**config.mk**
```make
export PLATFORM = asap7
export DESIGN_NAME = accum_ram_bist_ctrl
export DESIGN_NICKNAME = d
export VERILOG_FILES = /design/src/rtl/accum_bist_pkg.sv /design/src/rtl/accum_ram_port_mux.sv /design/src/rtl/accum_ram_bist_ctrl.sv
export SDC_FILE = /design/constraint.sdc
export NUM_CORES = 1
export LEC_CHECK = 0
export ABC_AREA = 1
export BUFFER_PORTS_ARGS = -buffer_cell BUFx2_ASAP7_75t_R
export CAP_MARGIN = 20
export CORE_ASPECT_RATIO = 1.25
export CORE_UTILIZATION = 35
export CORNER = BC
export DETAILED_ROUTE_END_ITERATION = 16
export GPL_TIMING_DRIVEN = 0
export RECOVER_POWER = 100
export SYNTH_ARGS = -nofsm -noshare
export SYNTH_HDL_FRONTEND = slang
export SYNTH_SLANG_ARGS = --single-unit
```
**constraint.sdc**
```tcl
# times in ps, capacitances in fF
create_clock -name clk -period 590 [get_ports clk]
set_input_delay 88.5 -clock clk [delete_from_list [all_inputs] [get_ports clk]]
set_output_delay 88.5 -clock clk [all_outputs]
set_load 10 [all_outputs]
```
**src/rtl/accum_bist_pkg.sv**
```systemverilog
// Shared definitions for the accumulator RAM March C- BIST.
// Holds the controller state encoding, the March element indices and the
// per-element lookup tables (address direction, read and write backgrounds).
// The result register of the BIST top-level uses the same definitions.
package accum_bist_pkg;

    typedef enum logic [1:0] {
        ST_IDLE = 2'd0,
        ST_WR   = 2'd1,
        ST_RD   = 2'd2,
        ST_DONE = 2'd3
    } bist_state_e;

    localparam logic [2:0] E0 = 3'd0;  // up   (w0)
    localparam logic [2:0] E1 = 3'd1;  // up   (r0,w1)
    localparam logic [2:0] E2 = 3'd2;  // up   (r1,w0)
    localparam logic [2:0] E3 = 3'd3;  // down (r0,w1)
    localparam logic [2:0] E4 = 3'd4;  // down (r1,w0)
    localparam logic [2:0] E5 = 3'd5;  // up   (r0)

    // One bit per element, indexed by element number. The tables are 8 bits
    // wide so a 3-bit element index never reaches past the end.
    localparam logic [7:0] ELEM_DOWN  = 8'b0001_1000;  // 1: walk N-1..0
    localparam logic [7:0] ELEM_RD_BG = 8'b0001_0100;  // expected read value
    localparam logic [7:0] ELEM_WR_BG = 8'b0000_1010;  // value written

endpackage

```
**src/rtl/accum_ram_port_mux.sv**
```systemverilog
// RAM port selection between the functional datapath and the BIST engine.
// Ports:
//   busy_i                      - 1: BIST owns the RAM, functional writes dropped
//   func_{wr_en,wr_addr,din,rd_addr}_i - functional datapath request
//   bist_{wr_en,addr,din}_i     - BIST request (one address for both ports)
//   ram_{wr_en,wr_addr,din,rd_addr}_o  - to the RAM instance
module accum_ram_port_mux #(
    parameter int DATA_WIDTH = 32,
    parameter int ADDR_WIDTH = 4
) (
    input  logic                  busy_i,
    input  logic                  func_wr_en_i,
    input  logic [ADDR_WIDTH-1:0] func_wr_addr_i,
    input  logic [DATA_WIDTH-1:0] func_din_i,
    input  logic [ADDR_WIDTH-1:0] func_rd_addr_i,
    input  logic                  bist_wr_en_i,
    input  logic [ADDR_WIDTH-1:0] bist_addr_i,
    input  logic [DATA_WIDTH-1:0] bist_din_i,
    output logic                  ram_wr_en_o,
    output logic [ADDR_WIDTH-1:0] ram_wr_addr_o,
    output logic [DATA_WIDTH-1:0] ram_din_o,
    output logic [ADDR_WIDTH-1:0] ram_rd_addr_o
);

    assign ram_wr_en_o   = busy_i ? bist_wr_en_i : func_wr_en_i;
    assign ram_wr_addr_o = busy_i ? bist_addr_i  : func_wr_addr_i;
    assign ram_din_o     = busy_i ? bist_din_i   : func_din_i;
    assign ram_rd_addr_o = busy_i ? bist_addr_i  : func_rd_addr_i;

endmodule

```
**src/rtl/accum_ram_bist_ctrl.sv**
```systemverilog
// March C- BIST sequencer for the accumulator scratch RAM (sync write port,
// async read port). Owns the RAM while busy, otherwise passes the functional
// datapath straight through.
// Ports:
//   clk, rst_n           - clock, synchronous active-low reset
//   start                - begin a test (ignored unless idle)
//   busy, done           - test running / one-cycle completion pulse
//   pass, fail_addr, fail_elem, err_cnt - results of the last test
//   func_*               - functional RAM request
//   ram_*                - RAM interface
module accum_ram_bist_ctrl
    import accum_bist_pkg::*;
#(
    parameter int DATA_WIDTH = 32,
    parameter int ARRAY_SIZE = 16,
    parameter int ADDR_WIDTH = $clog2(ARRAY_SIZE),
    parameter int ERR_CNT_W  = 8
) (
    input  logic                  clk,
    input  logic                  rst_n,
    input  logic                  start,
    output logic                  busy,
    output logic                  done,
    output logic                  pass,
    output logic [ADDR_WIDTH-1:0] fail_addr,
    output logic [2:0]            fail_elem,
    output logic [ERR_CNT_W-1:0]  err_cnt,
    input  logic                  func_wr_en,
    input  logic [ADDR_WIDTH-1:0] func_wr_addr,
    input  logic [DATA_WIDTH-1:0] func_din,
    input  logic [ADDR_WIDTH-1:0] func_rd_addr,
    output logic                  ram_wr_en,
    output logic [ADDR_WIDTH-1:0] ram_wr_addr,
    output logic [DATA_WIDTH-1:0] ram_din,
    output logic [ADDR_WIDTH-1:0] ram_rd_addr,
    input  logic [DATA_WIDTH-1:0] ram_dout
);

    localparam logic [ADDR_WIDTH-1:0] ADDR_LAST = ADDR_WIDTH'(ARRAY_SIZE - 1);

    bist_state_e           state_q;
    logic [2:0]            elem_q;
    logic [ADDR_WIDTH-1:0] addr_q;
    logic                  busy_q, done_q, pass_q;
    logic [ADDR_WIDTH-1:0] fail_addr_q;
    logic [2:0]            fail_elem_q;
    logic [ERR_CNT_W-1:0]  err_cnt_q, err_cnt_d;

    logic                  mismatch, elem_last;
    logic [2:0]            elem_nxt;
    logic [ADDR_WIDTH-1:0] addr_step, addr_first_nxt;
    logic [DATA_WIDTH-1:0] rd_bg, wr_bg;

    assign rd_bg = {DATA_WIDTH{ELEM_RD_BG[elem_q]}};
    assign wr_bg = {DATA_WIDTH{ELEM_WR_BG[elem_q]}};

    // Read data is async, so the compare happens in the RD cycle itself.
    assign mismatch  = (state_q == ST_RD) && (ram_dout != rd_bg);
    assign err_cnt_d = (mismatch && (err_cnt_q != '1)) ? err_cnt_q + ERR_CNT_W'(1) : err_cnt_q;

    // Stepping is explicit at both ends, so the counter stays in 0..N-1
    // even when N is not a power of two.
    assign elem_last      = ELEM_DOWN[elem_q] ? (addr_q == '0) : (addr_q == ADDR_LAST);
    assign elem_nxt       = elem_q + 3'd1;
    assign addr_first_nxt = ELEM_DOWN[elem_nxt] ? ADDR_LAST : '0;
    assign addr_step      = ELEM_DOWN[elem_q] ? addr_q - ADDR_WIDTH'(1) : addr_q + ADDR_WIDTH'(1);

    always_ff @(posedge clk) begin
        if (!rst_n) begin
            state_q     <= ST_IDLE;
            elem_q      <= E0;
            addr_q      <= '0;
            busy_q      <= 1'b0;
            done_q      <= 1'b0;
            pass_q      <= 1'b0;
            fail_addr_q <= '0;
            fail_elem_q <= '0;
            err_cnt_q   <= '0;
        end else begin
            done_q <= 1'b0;
            unique case (state_q)
                ST_IDLE: begin
                    if (start) begin
                        state_q     <= ST_WR;
                        elem_q      <= E0;
                        addr_q      <= '0;
                        busy_q      <= 1'b1;
                        pass_q      <= 1'b0;
                        fail_addr_q <= '0;
                        fail_elem_q <= '0;
                        err_cnt_q   <= '0;
                    end
                end
                ST_WR: begin
                    // E0 is write-only and stays in WR until its last address;
                    // every other write is followed by the next read.
                    if (elem_q != E0 || elem_last) state_q <= ST_RD;
                    if (elem_last) begin
                        elem_q <= elem_nxt;
                        addr_q <= addr_first_nxt;
                    end else begin
                        addr_q <= addr_step;
                    end
                end
                ST_RD: begin
                    err_cnt_q <= err_cnt_d;
                    // Saturating counter never returns to zero, so zero means
                    // this is the first mismatch of the run.
                    if (mismatch && (err_cnt_q == '0)) begin
                        fail_addr_q <= addr_q;
                        fail_elem_q <= elem_q;
                    end
                    if (elem_q != E5) begin
                        state_q <= ST_WR;
                    end else if (elem_last) begin
                        // busy drops and done rises together; pass includes
                        // a mismatch seen in this final read.
                        state_q <= ST_DONE;
                        busy_q  <= 1'b0;
                        done_q  <= 1'b1;
                        pass_q  <= (err_cnt_d == '0);
                    end else begin
                        addr_q <= addr_step;
                    end
                end
                ST_DONE: state_q <= ST_IDLE;
                default: state_q <= ST_IDLE;
            endcase
        end
    end

    assign busy      = busy_q;
    assign done      = done_q;
    assign pass      = pass_q;
    assign fail_addr = fail_addr_q;
    assign fail_elem = fail_elem_q;
    assign err_cnt   = err_cnt_q;

    accum_ram_port_mux #(
        .DATA_WIDTH(DATA_WIDTH),
        .ADDR_WIDTH(ADDR_WIDTH)
    ) u_port_mux (
        .busy_i        (busy_q),
        .func_wr_en_i  (func_wr_en),
        .func_wr_addr_i(func_wr_addr),
        .func_din_i    (func_din),
        .func_rd_addr_i(func_rd_addr),
        .bist_wr_en_i  (state_q == ST_WR),
        .bist_addr_i   (addr_q),
        .bist_din_i    (wr_bg),
        .ram_wr_en_o   (ram_wr_en),
        .ram_wr_addr_o (ram_wr_addr),
        .ram_din_o     (ram_din),
        .ram_rd_addr_o (ram_rd_addr)
    );

endmodule

```
# Word-level counts from Yosys, hierarchy flattened

Memory sizes are Yosys's and may differ from the RTL's. A register that Yosys moved wholly into a read port is not among the register bits.
Cells that the tools add are included.

Muxes and demuxes: 46
Reductions and logical operators: 19
$add $sub $neg: 4
Order comparisons: 2
Equal/unequal tests: 15
Bitwise operators: 2

Operator list:

| cell                  | number |
|---|---|
| $mux W4               | 9 |
| $mux W32              | 1 |
| $ne A32 B32 Y1        | 1 |
| $mux W3               | 9 |
| $logic_not A8 Y1      | 2 |
| $mux W8               | 2 |
| $pmux W8 S2           | 1 |
| $mux W1               | 13 |
| $ne A2 B2 Y1 const B  | 6 |
| $pmux W3 S2           | 2 |
| $pmux W4 S3           | 1 |
| $reduce_and A3 Y1     | 3 |
| $add A8 B1 Y8 const B | 1 |
| $lt A3 B4 Y1 const B  | 2 |
| $mux W2               | 4 |
| $ne A8 B8 Y1 const B  | 1 |
| $pmux W2 S4           | 1 |
| $pmux W4 S2           | 1 |
| $reduce_and A4 Y1     | 2 |
| $reduce_bool A3 Y1    | 2 |
| $add A4 B1 Y4 const B | 1 |
| $eq A2 B2 Y1 const B  | 2 |
| $eq A4 B4 Y1 const B  | 1 |
| $logic_not A4 Y1      | 1 |
| 14 further kinds      | 19 |

Output and inout bits: 59
Logic and storage cells: 101
Flip-flop bits (word level): 27
Memories kept: 4
Bits in read-only memories: 32
Input bits: 76

Memory list:

| name             | words | bits a word | rd ports | clocked after memory_dff | wr ports | line                      | RTL |
|---|---|---|---|---|---|---|---|
| (name not given) | 8     | 1           | 1        | 1                        | 0        | accum_ram_bist_ctrl.sv:66 | `assign addr_step = ELEM_DOWN[elem_q] ? addr_q - ADDR_WIDTH'(1) : addr_q + ADDR_WIDTH'(1);` |
| (name not given) | 8     | 1           | 1        | 0                        | 0        | accum_ram_bist_ctrl.sv:65 | `assign addr_first_nxt = ELEM_DOWN[elem_nxt] ? ADDR_LAST : '0;` |
| (name not given) | 8     | 1           | 1        | 1                        | 0        | accum_ram_bist_ctrl.sv:55 | `assign wr_bg = {DATA_WIDTH{ELEM_WR_BG[elem_q]}};` |
| (name not given) | 8     | 1           | 1        | 1                        | 0        | accum_ram_bist_ctrl.sv:54 | `assign rd_bg = {DATA_WIDTH{ELEM_RD_BG[elem_q]}};` |

# Depth between registers and ports, before layout

Gate-level depths: netlist of the first run.

Depth after elaboration: 10
Mapped depth: 13
Gate-level depth less buffers: 13

# By module

From an unflattened synthesis of the first run, not the netlist that was laid out.

Cells, all modules: 462
Area, all modules: 49.426 um^2

By module, submodules not included:

| module              | area each (um^2) | sequential area each (um^2) | cells an instance | times used |
|---|---|---|---|---|
| accum_ram_bist_ctrl | 36.917           | 8.748                       | 334               | 1 |
| accum_ram_port_mux  | 12.510           | 0.000                       | 128               | 1 |

# Least setup slack after synthesis of the first run

No wires, ideal clock.

Kind: input-to-reg
Start: input port ram_dout[8]
End: register pass_q (netlist: pass)
Arrival: 246.9 ps
Path slack: 330.8 ps
Data required time: 577.7 ps
Setup time: 12.3 ps
Stages on the path: 13
Buffers on the path: 0
Path through: INVx1 -> NAND2x1 -> NOR2x1 -> NAND2x1 -> NAND2x1 -> NAND2x1 -> OAI21x1 -> NOR2x1 -> NOR2x1 -> OAI21x1 -> NOR2x1 -> NAND3x1 -> AOI21x1

Longest elaborated chain between the ends: 8

RTL lines:

| what                 | line                       | RTL |
|---|---|---|
| start, declared      | accum_ram_bist_ctrl.sv:36  | `input logic [DATA_WIDTH-1:0] ram_dout` |
| $ne A32 B32 Y1       | accum_ram_bist_ctrl.sv:58  | `assign mismatch = (state_q == ST_RD) && (ram_dout != rd_bg);` |
| $logic_and A1 B1 Y1  | accum_ram_bist_ctrl.sv:58  |  |
| $logic_and A1 B1 Y1  | accum_ram_bist_ctrl.sv:59  | `assign err_cnt_d = (mismatch && (err_cnt_q != '1)) ? err_cnt_q + ERR_CNT_W'(1) : err_cnt_q;` |
| $mux W8              | accum_ram_bist_ctrl.sv:59  |  |
| $logic_not A8 Y1     | accum_ram_bist_ctrl.sv:121 | `pass_q <= (err_cnt_d == '0);` |
| $mux W1              | accum_ram_bist_ctrl.sv:115 | `end else if (elem_last) begin` |
| $mux W1              | accum_ram_bist_ctrl.sv:113 | `if (elem_q != E5) begin` |
| $pmux W1 S2          | accum_ram_bist_ctrl.sv:81  | `unique case (state_q)` |
| end signal, assigned | accum_ram_bist_ctrl.sv:121 |  |
| end, declared        | accum_ram_bist_ctrl.sv:44  | `logic busy_q, done_q, pass_q;` |

Every way passes these cells. The select of a mux whose other input is x is not followed.
A chain may end at the register's enable or synchronous reset.

# Final worst setup path of the first run

Start: register state_q[1]
End: output port ram_wr_en

Longest elaborated chain between the ends: 2

RTL lines:

| what                   | line                       | RTL |
|---|---|---|
| start, declared        | accum_ram_bist_ctrl.sv:41  | `bist_state_e state_q;` |
| start signal, assigned | accum_ram_bist_ctrl.sv:70  | `state_q <= ST_IDLE;` |
| start signal, assigned | accum_ram_bist_ctrl.sv:84  | `state_q <= ST_WR;` |
| start signal, assigned | accum_ram_bist_ctrl.sv:97  | `if (elem_q != E0 \|\| elem_last) state_q <= ST_RD;` |
| $eq A2 B1 Y1           | accum_ram_bist_ctrl.sv:148 | `.bist_wr_en_i (state_q == ST_WR),` |
| $mux W1                | accum_ram_port_mux.sv:25   | `assign ram_wr_en_o = busy_i ? bist_wr_en_i : func_wr_en_i;` |
| end, declared          | accum_ram_bist_ctrl.sv:32  | `output logic ram_wr_en,` |

Every way passes these cells.

==> impl_metrics.ini, run 1 <==
[detailed_routing]
final_antenna_net_count = 0
wl_m2_um = 330
wl_per_cell_um = 1.54
dr.pass1.iters = 3
drc = 0
drt-total-wl_um = 953
route.m3.wl_um = 466
vias_per_cell = 5.85
wl_m4_um = 108
drtIter0Drc = 45
vias = 3612

[yosys]
synth.net_count = 465
ys.flop_type = DFFHQNx1
post-synth-top-count-cell = NOR2x1
synthCells = 388
synth-simple-area-share_pct = 41.5
synth_area_sq_um = 41.5
yosys_warnings = 1
synth_compound_area_share_pct = 24.2
synthTopCellsByArea = DFFHQNx1 (21%), NOR2x1 (14%), AO21x1 (12%)
synth_top_area_cell = DFFHQNx1
synthTopCellsByCount = NOR2x1 (65), AO21x1 (56), INVx1 (53)
synth_top_area_share_pct = 21.1
postSynthRegisterBits = 30
synth_comb_area_leader = simple AND/OR/NAND/NOR gates
yosys.area_share.adder_pct = 0.491
seq_area_frac_synth_pct = 21.1
synth.avg_cell_area_sq_um = 0.107
synth_cell_types = 33
async_flop_share_pct = 0
synth-xor-area-share_pct = 2.32

[clock_tree]
clkLatencyLatePin_ps = 41
cts_tree = built
clock-sinks = 30
clockRootBuffer = BUFx4
cts_hold_buf = 0
htreeDepth = 2
cts_resized = 0
numCtsBuffers = 5
clkTransAtPathRegs_ps = 16
post-cts-setup-buffers = 0
clockBufferDepth = 2

[floorplanning]
rows = 44
pin_count = 135
core_sq_um = 115
dieHeight_um = 14.2
start_util_pct = 36.2
die_x_um = 11.7
die_area_sq_um = 167

[setup_path]
crit_path_start_kind = flip-flop
path_buf_inv = 2
r2r_start = addr_q[0]
setup.worst_path.class = reg -> out
critPathMaxStageDelay_ps = 54
critPathMaxFanout = 7
worstPathRequired_ps = 501
slowest_stage = DFFHQNx1
cp_cell_sequence = INVx1 -> NOR2x1 -> AO21x1 -> BUFx2
worstPathArrival_ps = 188
path_delay_family = flip-flops
endpoint_kind = output pin
worstSetupStartpoint = state_q[1]

[layout]
fin_cells = 617
final_nets = 605
drive_gt1_share_pct = 37.8
seqCellArea_sq_um = 8.75
num_antenna_cells = 0
fillCellCount = 675
multi_input_area_sq_um = 28.3
area_growth_pct = 31.0

[place]
dpl.hpwl_um = 836
gp_congestion = 0.552
numPortBuffers = 133
placedCellCount = 609

[sta]
finClkSkew_ps = 2.76
rsz0062_at_grt = false
fmax_ghz = 3.62
worst_pin_slew_ps = 78.0
layout_min_cycle_time_ps = 276
slew_headroom_pct = 75.6
fin_tns_setup_ps = 0
drv_slew = 0
setup_violations = 0
period_share_pct = 46.9
hold_viol = 0
whs_ps = 49.1

[global_routing]
grt_max_degree = 11
grt_pass1_vias = 3643
grt_first_pass_wirelength_um = 1550
grt_overflow = 0
grt_usage_pct = 7.03

[power_and_ir_drop]
peakVddDrop_v = 0.00386
p_leak_nw = 32.6
power-per-cell-area_nw_per_um2 = 10900

[job]
max-cap-violations = 0

[min_path]
hp-start = pass
min-delay-path-class = reg -> reg

[run_status]
status = finished, final reports clean
==> kinds of logic after synthesis <==
family / after synthesis
DFF: 30
AOI/OAI and AO/OA: 94
and+or+nand+nor: 179
buffers and inverters: 78
adders and majority gates: 1
xor gates and xnor gates: 6
==> cell usage in the layout (no fill, tap or decap) <==
cell type,netlist,layout
AND2x2,16,16
AND2x4,1,1
AND3x1,20,20
AND4x1,1,1
AND5x1,1,1
AO21x1,56,56
AO22x1,1,1
AO32x1,1,1
AOI211x1,8,8
AOI21x1,9,9
AOI221x1,4,4
BUFx2,15,148
BUFx3,2,2
BUFx4,0,5
BUFx4f,1,2
BUFx6f,2,2
DFFHQNx1,30,30
FAx1,1,1
INVx1,53,54
INVx2,3,2
INVx3,1,3
INVx5,1,1
NAND2x1,49,51
NAND2x2,5,3
NAND3x1,7,7
NAND3x2,1,1
NOR2x1,65,65
NOR3x1,5,5
OA21x2,8,8
OAI21x1,7,7
OR3x1,1,3
OR4x1,5,5
XOR2x2,6,6
==> worst reg2reg max path: stages (launching register included) <==
cell      delay (ps)
DFFHQNx1          59
INVx1             15
OR4x1             35
NAND2x2           10
NAND2x1           13
NAND2x1           26
NAND2x2           16
AND2x2            20
OR3x1             30
AND2x2            22
AOI21x1            9
==> metal layers <==
layer,global-route usage [%],vias up,part of all wire [%]
M7,0,-,0
M2,13.4,1834,35
M1,-,1526,-
M3,15.1,199,49
M4,3.04,53,11
M5,2.55,0,4.9
M6,0,0,0
==> state kept, by name, indices dropped and copies added (netlist names), named ones only <==
register and flops:
pass 1, elem_q 3, state_q 2, busy 1, fail_elem 3, rd_bg 1
fail_addr 4, u_port_mux.bist_din_i 1, done 1, addr_q 4, err_cnt 8
==> worst paths after layout <==
| check | endpoint | slack, ps | cells past startpoint |
|---|---|---|---|
| max | ram_wr_en | 314 | 4 |
| min | pass | 49 | 3 |
| max reg2reg | flip-flop | 330 | 10 |
| min reg2reg | pass | 49 | 3 |
==> where the power goes <==
group,switching (mW),total [mW],internal (mW)
sequential,0.0125,0.114,0.102
combinational,0.283,0.425,0.142
clock,0.0292,0.0552,0.0261
==> area by class of cell <==
| type | instances | share of cell area [%] |
|---|---|---|
| Buffer | 20 | 3.08 |
| Clock buffer | 6 | 1.15 |
| Clock inverter | 2 | 0.268 |
| Inverter | 58 | 4.88 |
| Multi-Input combinational cell | 280 | 52.0 |
| Sequential cell | 30 | 16.1 |
| Tap cell | 88 | 4.72 |
| Timing Repair Buffer | 133 | 17.8 |
==> per-stage QoR <==
stage          setup slack, ps  power [mW]  util, %  cell area (sq um)
2_1_floorplan              331       0.473        -               41.5
3_3_place_gp               303       0.547     46.9               53.8
3_5_place_dp               302       0.548     46.9               53.8
4_1_cts                    309       0.602     47.5               54.6
5_1_grt                    306       0.614     47.4               54.4
6_report                   314       0.595     47.4               54.4
Note: power is estimated with default switching activity, not from simulation.
==> run 2: changes to the inputs <==
==> constraint.sdc (replaced) <==
# times in ps, capacitances in fF
create_clock -name clk -period 260 [get_ports clk]
set_input_delay 39 -clock clk [delete_from_list [all_inputs] [get_ports clk]]
set_output_delay 39 -clock clk [all_outputs]
set_load 10 [all_outputs]
==> run 2 against run 1 <==
Effect of this change: sequential share of layout area about the same; non-clock buffer count did not move; combinational power is 130% higher; core utilization grew 0.076 points; first-iteration DRC count rose by 8.9%; wire length shrank 0.10%; highest routed layer unchanged.
==> impl_metrics.ini, run 2 (synthesis gave the netlist of run 1 again) <==
[sta]
layout_min_cycle_time_ps = 248
finClkSkew_ps = 2.64
fin_tns_setup_ps = 0
drv_slew = 0
hold_viol = 0
worst_pin_slew_ps = 79.7
period_share_pct = 95.5
slew_headroom_pct = 75.1
setup_violations = 0
rsz0062_at_grt = false
fmax_ghz = 4.03

[layout]
num_antenna_cells = 0
final_nets = 605
area_growth_pct = 31.2
largest_reg_flops = 8
fin_cells = 617
mostFrequentLayoutCell = BUFx2
drive_gt1_share_pct = 38.6
finish.utilization_pct = 47.5
stdcell_area_sq_um = 54.5
final_cell_mix = BUFx2 (150), NOR2x1 (65), AO21x1 (56)
fillCellCount = 674

[detailed_routing]
dr.pass1.iters = 3
vias = 3624
final_antenna_net_count = 0
vias_per_cell = 5.87
drc = 0
wl_per_cell_um = 1.54
drtIter0Drc = 49
drt-total-wl_um = 952

[setup_path]
crit_path_start_kind = flip-flop
setup.worst_path.class = reg -> reg
worstPathRequired_ps = 294
worstPathArrival_ps = 283
endpoint_kind = flip-flop
critPathMaxFanout = 6

[clock_tree]
cts_tree = built
cts_hold_buf = 0
clkTransAtPathRegs_ps = 16
numCtsBuffers = 5
clockBufferDepth = 2
htreeDepth = 2
clockRootBuffer = BUFx4
clkLatencyLatePin_ps = 41
clock-sinks = 30

[power_and_ir_drop]
power-per-cell-area_nw_per_um2 = 24800
fin_total_pwr_mw = 1.35
peakVddDrop_v = 0.00877
p_leak_nw = 32.8

[floorplanning]
die_x_um = 11.7
core_sq_um = 115
die_area_sq_um = 167
rows = 44
dieHeight_um = 14.2
pin_count = 135
start_util_pct = 36.2

[global_routing]
grt_usage_pct = 7.03
grt_overflow = 0
grt_first_pass_wirelength_um = 1550
grt_max_degree = 11
grt_pass1_vias = 3643

[job]
max-cap-violations = 0

[place]
placedCellCount = 609
placed_cell_area_sq_um = 53.8
gp_congestion = 0.552
dpl.hpwl_um = 836
numPortBuffers = 133

[min_path]
min-delay-path-class = in -> reg

[run_status]
status = finished, final reports clean
## run 2: cell type report
class,instances,area (sq um),area share (%)
multi-input cells,280,28.4,52.2
repair buffers,133,9.70,17.8
flip-flops and latches,30,8.76,16.1
inverters,58,2.65,4.87
well taps,88,2.57,4.71
plain buffers,20,1.62,2.97
clock buffers,6,0.627,1.15
clock inverters,2,0.146,0.268
## run 2: path summary, 6_finish.rpt
kind                  start         end  slack (ps)  cells past startpoint
hold / removal        rst_n  err_cnt[7]          19                      2
hold reg to reg        pass        pass          49                      3
setup / recovery  addr_q[0]   flip-flop          12                     10
setup reg to reg  addr_q[0]   flip-flop          12                     10
## run 2: critical path, cell delays in order (launching register included)
cell and delay, ps:
DFFHQNx1 59, INVx1 14, OR4x1 35, NAND2x2 13, NAND2x2 11, NAND2x2 16, NAND2x2 13, AND2x2 18
OR3x1 30, AND2x2 21, AOI21x1 8
## run 2: routing by layer
| layer | vias to the layer above | track usage [%] | wire, um |
|---|---|---|---|
| M7 | - | 0 | 0 |
| M6 | 0 | 0 | 0 |
| M5 | 0 | 2.55 | 48 |
| M4 | 55 | 3.04 | 110 |
| M3 | 200 | 15.1 | 466 |
| M2 | 1843 | 13.4 | 327 |
| M1 | 1526 | - | - |
## run 2: metrics by stage
stage	setup WS, ps	hold slack [ps]
floorplan	21.2	49.4
global placement	2.58	48.4
detailed placement	3.42	49.0
CTS	7.43	18.1
global route	0.993	18.4
finish	11.7	18.8
## run 2: repair_timing
| item | 4_1_cts | 5_1_grt |
|---|---|---|
| setup buffers | 0 | 0 |
| endpoints found under the setup margin | 0 | 3 |
| gates resized for setup | 0 | 1 |
## run 2: where the power goes
group / internal [mW] / switching (mW) / total, mW
registers: 0.232 / 0.0278 / 0.259
logic: 0.321 / 0.648 / 0.969
clock network: 0.0592 / 0.0661 / 0.125
total: 0.612 / 0.741 / 1.35
